## src/rtl/serial_adder_pkg.sv

```systemverilog
// Shared constants and FSM state encoding for the bit-serial adder.
package serial_adder_pkg;

    localparam int DEFAULT_WIDTH = 8;

    typedef enum logic [1:0] {
        IDLE = 2'd0,
        RUN  = 2'd1,
        DONE = 2'd2
    } state_t;

endpackage

```

## src/rtl/full_adder.sv

```systemverilog
// One-bit full adder used as the per-bit adder of serial_adder.
module full_adder (
    input  logic A,
    input  logic B,
    input  logic Cin,
    output logic Sum,
    output logic Cout
);

    assign Sum  = A ^ B ^ Cin;
    assign Cout = (A & B) | (Cin & (A ^ B));

endmodule

```

## src/rtl/serial_adder.sv

```systemverilog
// Bit-serial adder: one operand bit per clock through a single full_adder, LSB first.
// Optional macro SERIAL_ADDER_OVF_EN adds the signed-overflow output Ovf.
module serial_adder
    import serial_adder_pkg::*;
#(
    parameter int WIDTH = DEFAULT_WIDTH
) (
    input  logic             clk,
    input  logic             rst,
    input  logic             start,
    input  logic [WIDTH-1:0] A,
    input  logic [WIDTH-1:0] B,
    input  logic             Cin,
    output logic             busy,
    output logic             done,
`ifdef SERIAL_ADDER_OVF_EN
    output logic             Ovf,
`endif
    output logic [WIDTH-1:0] Sum,
    output logic             Cout
);

    localparam int CW = $clog2(WIDTH + 1);
    localparam logic [CW-1:0] LAST = CW'(WIDTH - 1);

    state_t state;
    state_t next_state;
    logic   accept;
    logic   finish;

    logic [WIDTH-1:0] a_sr;
    logic [WIDTH-1:0] b_sr;
    // Holds the WIDTH-1 bits already produced; the final bit joins them in res_next.
    logic [WIDTH-1:1] res_sr;
    logic [WIDTH-1:0] res_next;
    logic             carry;
    logic [CW-1:0]    cnt;
    logic             fa_sum;
    logic             fa_cout;

    full_adder u_fa (
        .A    (a_sr[0]),
        .B    (b_sr[0]),
        .Cin  (carry),
        .Sum  (fa_sum),
        .Cout (fa_cout)
    );

    assign res_next = {fa_sum, res_sr};
    assign finish   = (state == RUN) && (cnt == LAST);
    assign busy     = (state == RUN);
    assign done     = (state == DONE);

    always_ff @(posedge clk or posedge rst) begin
        if (rst) begin
            state <= IDLE;
        end else begin
            state <= next_state;
        end
    end

    always_comb begin
        next_state = state;
        accept     = 1'b0;
        case (state)
            IDLE: begin
                if (start) begin
                    accept     = 1'b1;
                    next_state = RUN;
                end
            end
            RUN: begin
                if (cnt == LAST) begin
                    next_state = DONE;
                end
            end
            DONE: begin
                if (start) begin
                    accept     = 1'b1;
                    next_state = RUN;
                end else begin
                    next_state = IDLE;
                end
            end
            default: next_state = IDLE;
        endcase
    end

    always_ff @(posedge clk or posedge rst) begin
        if (rst) begin
            a_sr   <= '0;
            b_sr   <= '0;
            res_sr <= '0;
            carry  <= 1'b0;
            cnt    <= '0;
            Sum    <= '0;
            Cout   <= 1'b0;
        end else if (accept) begin
            a_sr  <= A;
            b_sr  <= B;
            carry <= Cin;
            cnt   <= '0;
        end else if (state == RUN) begin
            a_sr   <= {1'b0, a_sr[WIDTH-1:1]};
            b_sr   <= {1'b0, b_sr[WIDTH-1:1]};
            res_sr <= res_next[WIDTH-1:1];
            carry  <= fa_cout;
            cnt    <= cnt + CW'(1);
            // Outputs change only as DONE is entered, so they hold through RUN.
            if (finish) begin
                Sum  <= res_next;
                Cout <= fa_cout;
            end
        end
    end

`ifdef SERIAL_ADDER_OVF_EN
    // On the last bit, carry is the carry into the MSB and fa_cout the carry out of it.
    always_ff @(posedge clk or posedge rst) begin
        if (rst) begin
            Ovf <= 1'b0;
        end else if (finish) begin
            Ovf <= carry ^ fa_cout;
        end
    end
`endif

endmodule

```

## config.mk

```make
export PLATFORM = ihp-sg13g2
export DESIGN_NAME = serial_adder
export DESIGN_NICKNAME = d
export VERILOG_FILES = /design/src/rtl/serial_adder_pkg.sv /design/src/rtl/full_adder.sv /design/src/rtl/serial_adder.sv
export SDC_FILE = /design/constraint.sdc
export NUM_CORES = 1
export LEC_CHECK = 0
export BUFFER_PORTS_ARGS = -buffer_cell sg13g2_buf_1
export CAP_MARGIN = 15
export CORE_MARGIN = 20
export CORE_UTILIZATION = 58
export CTS_CLUSTER_SIZE = 8
export DETAILED_ROUTE_END_ITERATION = 10
export PLACE_DENSITY = 0.85
export SLEW_MARGIN = 25
export SYNTH_ARGS = -nofsm -noshare
export SYNTH_HDL_FRONTEND = slang
export SYNTH_SLANG_ARGS = --single-unit
export TNS_END_PERCENT = 20
```

## constraint.sdc

```tcl
create_clock -name clk -period 3.2 [get_ports clk]
set_clock_uncertainty 0.2 [all_clocks]
set_input_delay 0.16 -clock clk [delete_from_list [all_inputs] [get_ports clk]]
set_output_delay 0.16 -clock clk [all_outputs]
set_load 0.01 [all_outputs]
```

After elaboration in Yosys (flattened, before gate mapping):

Index checks and enable logic that the tools add are counted.
Widths: inputs -> output; s select.

* bits of input ports: 20
* word-level logic and storage cells: 41
* flip-flop bits (word level): 39
* output and inout bits: 11

* reductions and logical operators: 7
* eq/ne operators: 5
* muxes and demuxes: 14
* bitwise operators: 6
* add/sub/neg operators: 1

Operators by type and width (number)
* $mux 8: 4
* $mux 4: 2
* $pmux 2 s3: 1
* $mux 1: 5
* $add 4x1->4 const B: 1
* $eq 4x3->1 const B: 1
* $mux 2: 2
* $reduce_and 2->1: 2
* $reduce_and 3->1: 1
* $and 1x1->1: 2
* $eq 2x1->1 const B: 1
* $eq 2x2->1 const B: 1
* $logic_not 2->1: 1
* $ne 2x1->1 const B: 1
* $ne 2x2->1 const B: 1
* $reduce_bool 2->1: 1
* $reduce_or 2->1: 1
* $xor 1x1->1: 2
* $logic_and 1x1->1: 1
* $not 1->1: 1
* $or 1x1->1: 1

Logic depth before layout (Yosys ltp):

Gate-level depths: netlist (run 1).

* depth after elaboration: 5
* depth in mapped cells: 6
* mapped depth without buffers: 5

By module:

Synthesis (run 1) repeated with hierarchy kept, for this count alone.

* cell total of the unflattened synthesis: 133
* area total of the unflattened synthesis: 3120.5 um2

By module, submodules not included
* serial_adder: area each 3067.9 um2, times used 1, seq. area each 1910.6 um2, cells an instance 128
* full_adder: area each 52.6 um2, times used 1, seq. area each 0.0 um2, cells an instance 5

Least setup slack after synthesis (run 1):

Ideal clock, no wire load.

* path kind: reg-to-reg
* start point: register cnt[0]
* end point: register Sum[7]
* cell stages (with the launch flop): 6
* required time: 2878 ps
* arrival time: 748 ps
* period minus slack after synthesis: 1070 ps
* setup time: 122 ps
* buffers on the path: 1
* slack: 2130 ps
* cells stage by stage: dfrbpq_1 -> nand3_1 -> or2_1 -> nor2_2 -> buf_8 -> mux2_1

* longest elaborated chain between the ends: 3

RTL lines
* start, declared: RTL line serial_adder.sv:37 `logic [CW-1:0] cnt;`
* start signal, assigned: RTL line serial_adder.sv:108 `cnt <= cnt + CW'(1);`
* $eq 4x3->1: RTL line serial_adder.sv:50 `assign finish = (state == RUN) && (cnt == LAST);`
* $logic_and 1x1->1: RTL line serial_adder.sv:50
* $reduce_and 3->1 (no source line)
* end signal, assigned: RTL line serial_adder.sv:111 `Sum <= res_next;`
* end, declared: RTL line serial_adder.sv:19 `output logic [WIDTH-1:0] Sum,`

Every way passes these cells.
A chain may end at the register's enable or synchronous reset.

==> results of run 1 <==
-- final cells by class --
class / instances / area (sq um)
Clock inverter: 1 / 5.44
Inverter: 10 / 54.4
Fill cell: 202 / 1210
Sequential cell: 39 / 1910
Multi-Input combinational cell: 94 / 985
Clock buffer: 9 / 131
Timing Repair Buffer: 60 / 599
-- cell usage in the layout, fill, tap and decap left out, drive strengths merged --
cell,count
a21o,1
a21oi,3
a221oi,1
a22oi,8
and2,1
buf,51
dfrbpq,39
dlygate4sd3,18
inv,11
mux2,16
nand2,7
nand2b,3
nand3,3
nor2,27
nor2b,2
nor3,6
o21ai,11
or2,2
xnor2,2
xor2,1
-- metal layers --
| layer | GRT usage, % | share of wire [%] | vias to the layer above |
|---|---|---|---|
| Metal4 | 0.545 | 4.5 | 0 |
| Metal5 | 0 | 0 | - |
| Metal2 | 19.0 | 56 | 542 |
| Metal3 | 8.75 | 39 | 39 |
| Metal1 | - | - | 658 |
-- flip-flops by register name, summed over array words and instances, names as in the netlist --
register and flops:
Sum 8, a_sr 8, b_sr 8, res_sr 7
cnt 4, state 2, Cout 1, carry 1
-- cells by family after synthesis --
group,count (synthesis)
muxes,16
xor gates and xnor gates,3
AOI/OAI and AO/OA,24
and+or+nand+nor,51
DFF,39
buffers and inverters,17
-- worst paths after layout --
path	startpoint	endpoint	slack, ns	depth (start not counted)
max in group clk	state[0]	carry	1.69	6
worst min register to register	a_sr[6]	a_sr[6]	0.11	2
worst max register to register	state[0]	carry	1.69	6
worst min-delay path	start	b_sr[0]	0.08	4
worst max-delay path	rst	b_sr[3]	1.66	6
min in group asynchronous	rst	Sum[3]	0.38	3
-- power by group --
group          switching [mW]  total (mW)  internal, mW
Combinational           0.212       0.419         0.207
Clock                   0.102       0.206         0.104
Sequential             0.0940        1.06         0.969
Total                   0.408        1.69          1.28
-- stage by stage --
| stage | util, % | hold slack (ns) |
|---|---|---|
| 2_1_floorplan | - | 0.0556 |
| 3_3_place_gp | 66.4 | 0.0897 |
| 3_5_place_dp | 66.4 | 0.0936 |
| 4_1_cts | 75.2 | 0.0523 |
| 5_1_grt | 75.2 | 0.0820 |
| 6_report | 75.2 | 0.0827 |
-- worst reg2reg max path, stage by stage, from the launching register on --
cell      delay (ns)
dfrbpq_1        0.21
nand2b_2        0.11
inv_1           0.15
buf_1           0.21
buf_1           0.21
nand2_1         0.09
a221oi_1        0.19
==> flow_metrics.env, run 1 <==
export IMPL_htreeDepth=3
export IMPL_metal4_length_um=251
export IMPL_yosysTopAreaCellShare_pct=63.1
export IMPL_period_share_pct=48.2
export IMPL_dieHeight_um=112
export IMPL_num_io_pins=31
export IMPL_peakVddDrop_uv=2930
export IMPL_cts_tree="built"
export IMPL_cts_sinks=39
export IMPL_grt_max_degree=9
export IMPL_drt_total_wl_mm=5.52
export IMPL_clock_latency_ns=0.22
export IMPL_tapCellCount=0
export IMPL_grt_antenna_before_repair=0
export IMPL_start_util_pct=61.8
export IMPL_ys_top_cells_by_area="dfrbpq_1 (63%), mux2_1 (9.6%), nor2_1 (6.2%), o21ai_1 (3.3%), a22oi_1 (2.9%)"
export IMPL_finalSetupViolations=0
export IMPL_ctsResizeCount=0
export IMPL_fmax_mhz=648
export IMPL_final_cells=213
export IMPL_row_count=18
export IMPL_port_buffers=30
export IMPL_synth_compound_area_share_pct=7.96
export IMPL_yosysWarnings=1
export IMPL_yosysMostFrequentCell="dfrbpq_1"
export IMPL_yosysSeqAreaShare_pct=63.1
export IMPL_rsz0062_at_grt="false"
export IMPL_nNetsFinal=234
export IMPL_synthTopCellsByCount="dfrbpq_1 (39), nor2_1 (26), mux2_1 (16)"
export IMPL_syn_to_final_growth_pct=21.8
export IMPL_first_global_vias=1343
export IMPL_slowest_delay_ns=0.36
export IMPL_dr_total_vias=1239
export IMPL_path_max_fanout=8
export IMPL_wl_metal2_mm=3.10
export IMPL_dieArea_sq_um=12600
export IMPL_syn_avg_cell_area_sq_um=20.2
export IMPL_hpwl_mm=3.81
export IMPL_status="finished, final reports clean"
export IMPL_post_dp_cell_area_sq_um=3260
export IMPL_synth_cells=150
export IMPL_leakagePower_nw=102
export IMPL_critical_path_arrival_ns=1.39
export IMPL_maxCapViolations=0
export IMPL_holdBufCountCts=18
export IMPL_synth_comb_area_leader="simple AND/OR/NAND/NOR gates"
export IMPL_setup_ws_ns=1.66
export IMPL_wire_per_inst_um=25.9
export IMPL_dp_slack_ns=1.75
export IMPL_drc_errors=0
export IMPL_critPathTopFamily="buffers and inverters"
export IMPL_synth_xor_xnor_area_share_pct=1.44
export IMPL_ctsRootBufferMaster="buf_4"
export IMPL_drv_slew=0
export IMPL_power_per_cell_area_nw_per_um2=458
export IMPL_cp_required_ns=3.05
export IMPL_synth_simple_gate_area_share_pct=13.6
export IMPL_layout_drive_gt1_share_pct=5.16
export IMPL_grt_pass1_wl_mm=8.88
export IMPL_relSlewSlack_pct=87.4
export IMPL_gr_total_overflow=0
export IMPL_cp_start_kind="primary input"
export IMPL_die_w_um=112
export IMPL_gp_congestion=0.498
export IMPL_cts_setup_buffers=0
export IMPL_dpl_cell_count=185
export IMPL_synth_cell_types=23
export IMPL_cp_cell_sequence="dlygate4sd3_1 > buf_1 > inv_1 > buf_1 > buf_1 > buf_1"
export IMPL_avgViaCountPerCell=5.82
export IMPL_first_iter_violations=142
export IMPL_slowest_stage="dlygate4sd3_1"
export IMPL_path_class="in -> async"
export IMPL_wl_metal3_mm=2.17
export IMPL_yosys_most_used_dff="dfrbpq_1"
export IMPL_finalSetupTns_ns=0
export IMPL_worst_slew_pin_slew_ns=0.316
export IMPL_ys_ff_latch=39
export IMPL_synth_area_mux_share_pct=9.59
export IMPL_fin_area_sq_um=3690
export IMPL_drt_pass1_iterations=4
export IMPL_netlist_area_sq_um=3030
export IMPL_path_clk_slew_ns=0.04
export IMPL_drtAntennaViolNets=0
export IMPL_fanout_violations=0
export IMPL_critPathBufInv=6
export IMPL_cp_end_kind="async pin"
export IMPL_numCtsBuffers=9
export IMPL_cp_common_cell="buf_1"
export IMPL_fin_crit_ns=1.54
export IMPL_syn_nets=170
export IMPL_p_total_mw=1.69
export IMPL_cts_buffer_depth=2
export IMPL_min_path_type="in -> reg"
export IMPL_synth_top_cell_by_area="dfrbpq_1"
export IMPL_num_antenna_cells=0
export IMPL_grtUsageTotal_pct=6.71
export IMPL_finalHoldViolCount=0
export IMPL_core_sq_um=4900
Note: power is estimated with default switching activity, not from simulation.
==> run 2, diff against run 1 <==
- CORE_UTILIZATION: 58 -> 49
- PLACE_DENSITY: 0.85 -> 0.76
- clock period: 3.2 -> 1.4 ns (I/O delays scaled with it)
==> run 2 against run 1 <==
  * Final cell count up 2.3%
  * Power rose by 130%
  * Flip-flop and latch count is the same
  * Clock-buffer cell count unchanged
  * Register-to-register slack lost 1.6 ns
  * Hold slack improved by 0.024 ns
  * Routed wire length decreased by 7.1%
  * Cell area grew 1.5%
  * Global-route usage shrank 1.3 points
  * Critical endpoint is now busy
  * Non-clock buffer count rose by 5
==> flow_metrics.env, run 2 (synthesis gave the netlist of run 1 again) <==
export IMPL_grtUsageTotal_pct=5.44
export IMPL_p_switching_mw=0.893
export IMPL_num_io_pins=31
export IMPL_dp_slack_ns=0.145
export IMPL_clock_power_share_pct=12.1
export IMPL_gr_total_overflow=0
export IMPL_clock_latency_ns=0.22
export IMPL_drt_total_wl_mm=5.13
export IMPL_dieHeight_um=119
export IMPL_reg_top3="Sum x8, a_sr x8, b_sr x8"
export IMPL_cp_end_kind="output pin"
export IMPL_drt_pass1_iterations=3
export IMPL_power_per_cell_area_nw_per_um2=1020
export IMPL_finalHoldViolCount=0
export IMPL_maxCapViolations=0
export IMPL_syn_to_final_growth_pct=23.6
export IMPL_power_internal_mw=2.94
export IMPL_min_path_type="reg -> reg"
export IMPL_cp_required_ns=1.13
export IMPL_start_util_pct=51.2
export IMPL_finalSetupViolations=0
export IMPL_fanout_violations=0
export IMPL_path_class="reg -> out"
export IMPL_ctsRootBufferMaster="buf_4"
export IMPL_first_iter_violations=31
export IMPL_top_layer="Metal4"
export IMPL_avgViaCountPerCell=5.69
export IMPL_period_share_pct=91.5
export IMPL_fmax_mhz=780
export IMPL_htreeDepth=3
export IMPL_numCtsBuffers=9
export IMPL_path_max_fanout=8
export IMPL_num_antenna_cells=0
export IMPL_slowest_stage="dfrbpq_1"
export IMPL_switching_share_pct=23.3
export IMPL_wire_per_inst_um=23.5
export IMPL_metal4_length_um=48
export IMPL_layout_drive_gt1_share_pct=7.34
export IMPL_rsz0062_at_grt="false"
export IMPL_drv_slew=0
export IMPL_fin_crit_ns=1.28
export IMPL_finalSetupTns_ns=0
export IMPL_cts_buffer_depth=2
export IMPL_p_total_mw=3.83
export IMPL_dieArea_sq_um=14100
export IMPL_pwr_share_comb_pct=24.9
export IMPL_pwr_share_seq_pct=63.0
export IMPL_core_sq_um=5910
export IMPL_grt_pass1_wl_mm=8.24
export IMPL_critPathTopFamily="buffers and inverters"
export IMPL_critPathBufInv=3
export IMPL_gp_congestion=0.517
export IMPL_first_global_vias=1323
export IMPL_grt_antenna_before_repair=0
export IMPL_grt_max_degree=9
export IMPL_tapCellCount=0
export IMPL_drtAntennaViolNets=0
export IMPL_port_buffers=30
export IMPL_critical_path_arrival_ns=1.01
export IMPL_path_clk_slew_ns=0.04
export IMPL_cp_start_kind="flip-flop"
export IMPL_cp_cell_sequence="nand2b_2 > inv_1 > buf_2 > buf_1"
export IMPL_cts_sinks=39
export IMPL_slowest_delay_ns=0.22
export IMPL_dr_total_vias=1240
export IMPL_r2r_setup_slack_ns=0.12
export IMPL_setup_ws_ns=0.119
export IMPL_wl_metal3_mm=2.24
export IMPL_mostFrequentLayoutCells="buf_1 (41), dfrbpq_1 (39), nor2_1 (26)"
export IMPL_die_w_um=119
export IMPL_status="finished, final reports clean"
export IMPL_relSlewSlack_pct=88.1
export IMPL_cts_tree="built"
export IMPL_peakVddDrop_uv=8350
export IMPL_wl_metal2_mm=2.84
export IMPL_worst_slew_pin_slew_ns=0.299
export IMPL_nNetsFinal=239
export IMPL_leakagePower_nw=161
export IMPL_cts_setup_buffers=0
export IMPL_row_count=20
export IMPL_final_common_cell="buf_1"
export IMPL_hpwl_mm=3.75
export IMPL_drc_errors=0
[run 2: area by class of cell]
| cell class | count | area [sq um] |
|---|---|---|
| repair buffers | 65 | 653 |
| multi-input cells | 94 | 985 |
| flip-flops and latches | 39 | 1910 |
| fillers | 288 | 2180 |
| clock buffers | 9 | 131 |
| clock inverters | 1 | 5.44 |
| inverters | 10 | 54.4 |
[run 2: power groups by stage]
stage / Sequential, mW / Clock, mW / Combinational (mW)
final: 2.41 / 0.465 / 0.953
after global routing: 2.46 / 0.521 / 1.06
after CTS: 2.42 / 0.481 / 0.957
after detailed placement: 2.44 / 0 / 0.921
after global placement: 2.42 / 0 / 0.893
after floorplan: 2.40 / 0 / 0.681
[run 2: stage by stage]
step / std cells / hold slack [ns] / util [%] / cell area [sq um]
detailed placement: 189 / 0.0346 / 55.6 / 3290
floorplan: 150 / -0.0344 / - / 3030
CTS: 218 / 0.105 / 63.2 / 3740
finish: 218 / 0.107 / 63.2 / 3740
global placement: 189 / 0.0265 / 55.6 / 3290
global route: 218 / 0.126 / 63.2 / 3740
[run 2: timing repair]
item	CTS	global route
hold endpoints to repair	22	0
hold buffers	19	0
gates resized for setup	0	1
setup endpoints to repair	0	1
[run 2: path summary, 6_finish.rpt]
check / startpoint / endpoint / depth (start not counted)
min in group asynchronous: rst / res_sr[1] / 3
max in group asynchronous: rst / b_sr[5] / 5
hold / removal: a_sr[1] / a_sr[1] / 2
setup / recovery: state[0] / busy / 4
setup reg to reg: state[0] / Sum[1] / 5
hold reg to reg: a_sr[1] / a_sr[1] / 2
[run 2: tightest hold or removal path: cells and delay by family, from the launching register on]
kind / cells / cell delay [ns]
DFF: 1 / 0.18
AOI/OAI and AO/OA: 1 / 0.05
buffers and inverters: 1 / 0.04
[run 2: layer usage]
layer | track usage [%] | up-vias
Metal4 | 0 | 0
Metal1 | - | 671
Metal2 | 14.1 | 557
Metal5 | 0 | -
Metal3 | 8.36 | 12
==> run 3, diff against run 2 <==
- CORE_UTILIZATION: 49 -> 55
- PLACE_DENSITY: 0.76 -> 0.81
- clock period: 1.4 -> 1.3 ns (I/O delays scaled with it)
==> run 3 against run 2 <==
  * Largest power group unchanged
  * Sequential power rose by 8.3%
  * Sequential share of layout area fell by 0.81 points
  * Worst setup slack got worse by 0.043 ns
  * Final cell count rose by 0.92%
  * Global-route usage up 0.84 points
  * Routed wire length up 4.1%
  * Power rose by 11%
  * Flip-flop and latch count did not move
  * Clock power increased by 11%
==> flow_metrics.env, run 3 (synthesis gave the netlist of run 1 again) <==
export IMPL_num_io_pins=31
export IMPL_critical_path_arrival_ns=1.13
export IMPL_die_w_um=114
export IMPL_maxCapViolations=0
export IMPL_period_share_pct=94.2
export IMPL_peakVddDrop_uv=29400
export IMPL_nNetsFinal=241
export IMPL_start_util_pct=60.2
export IMPL_grtUsageTotal_pct=6.27
export IMPL_row_count=18
export IMPL_drt_total_wl_mm=5.34
export IMPL_status="finished, final reports clean"
export IMPL_cp_required_ns=1.20
export IMPL_mostFrequentLayoutCells="buf_1 (41), dfrbpq_1 (39), nor2_1 (26)"
export IMPL_wire_per_inst_um=24.3
export IMPL_first_global_vias=1315
export IMPL_clock_latency_ns=0.22
export IMPL_relSlewSlack_pct=87.8
export IMPL_syn_to_final_growth_pct=25.5
export IMPL_drtAntennaViolNets=0
export IMPL_fmax_mhz=817
export IMPL_drc_errors=0
export IMPL_avgViaCountPerCell=5.74
export IMPL_r2r_setup_slack_ns=0.08
export IMPL_gp_congestion=0.497
export IMPL_path_class="reg -> reg"
export IMPL_core_sq_um=5030
export IMPL_dieArea_sq_um=13000
export IMPL_dr_total_vias=1262
export IMPL_finalHoldViolCount=0
export IMPL_ctsRootBufferMaster="buf_4"
export IMPL_min_path_type="in -> async"
export IMPL_finalSetupViolations=0
export IMPL_fanout_violations=0
export IMPL_gr_total_overflow=0
export IMPL_cts_tree="built"
export IMPL_dieHeight_um=114
export IMPL_worst_slew_pin_slew_ns=0.305
export IMPL_cp_start_kind="flip-flop"
export IMPL_grt_pass1_wl_mm=8.53
export IMPL_htreeDepth=3
export IMPL_final_common_cell="buf_1"
export IMPL_leakagePower_nw=109
export IMPL_num_antenna_cells=0
export IMPL_hpwl_mm=3.76
export IMPL_reg_top3="Sum x8, a_sr x8, b_sr x8"
export IMPL_drv_slew=0
export IMPL_grt_antenna_before_repair=0
export IMPL_rsz0062_at_grt="false"
export IMPL_fin_crit_ns=1.22
export IMPL_port_buffers=30
export IMPL_layout_drive_gt1_share_pct=8.64
export IMPL_numCtsBuffers=9
export IMPL_cts_buffer_depth=2
export IMPL_cp_end_kind="flip-flop"
export IMPL_drt_pass1_iterations=4
export IMPL_grt_max_degree=9
export IMPL_path_clk_slew_ns=0.04
export IMPL_tapCellCount=0
export IMPL_power_per_cell_area_nw_per_um2=1120
export IMPL_post_dp_cell_area_sq_um=3320
export IMPL_first_iter_violations=87
export IMPL_path_max_fanout=7
export IMPL_finalSetupTns_ns=0
export IMPL_fin_area_sq_um=3800
export IMPL_cts_sinks=39
[run 3: power breakdown]
part | switching, mW | internal (mW)
Combinational | 0.547 | 0.576
Sequential | 0.224 | 2.39
Clock | 0.258 | 0.256
[run 3: layout make-up]
class	instances	area, sq um
Timing Repair Buffer	67	711
Inverter	10	56.2
Clock inverter	1	5.44
Multi-Input combinational cell	94	985
Fill cell	189	1230
Sequential cell	39	1910
Clock buffer	9	131
[run 3: what timing repair did]
| item | in CTS | in global routing |
|---|---|---|
| setup buffers | 0 | 3 |
| setup endpoints to repair | 1 | 7 |
| hold endpoints to repair | 17 | 0 |
| hold buffers | 19 | 0 |
| resized for setup | 1 | 1 |
[run 3: worst paths after layout]
path                               start       to  cells after the start
worst max-delay path            state[0]   Sum[1]                      5
worst min-delay path                 rst  a_sr[1]                      2
worst max register to register  state[0]   Sum[1]                      5
worst min register to register   b_sr[7]  b_sr[7]                      2
max in group asynchronous            rst   cnt[0]                      3
min in group clk                   start  a_sr[2]                      4
[run 3: worst max-delay path, stage by stage (launching register included)]
cell and delay [ns]:
dfrbpq_1 0.22, nand2b_2 0.12, or2_1 0.16, nor2_2 0.09, buf_1 0.14, mux2_1 0.18
[run 3: metal layers]
| metal | global-route usage [%] | wire length [um] | up-vias |
|---|---|---|---|
| Metal4 | 0 | 185 | 0 |
| Metal1 | - | - | 678 |
| Metal5 | 0 | 0 | - |
| Metal3 | 8.46 | 2090 | 21 |
| Metal2 | 17.8 | 3060 | 563 |
[run 3: stage by stage]
stage	worst slack [ns]	utilization (%)	instances	hold WS [ns]	power, mW
floorplan	0.148	-	150	-0.0394	3.32
global placement	0.130	66.1	188	0.0245	3.59
detailed placement	0.0909	66.1	188	0.0323	3.67
CTS	0.0199	75.0	217	0.00619	4.22
global route	0.00215	75.5	220	0.0211	4.48
finish	0.0759	75.5	220	0.0176	4.25
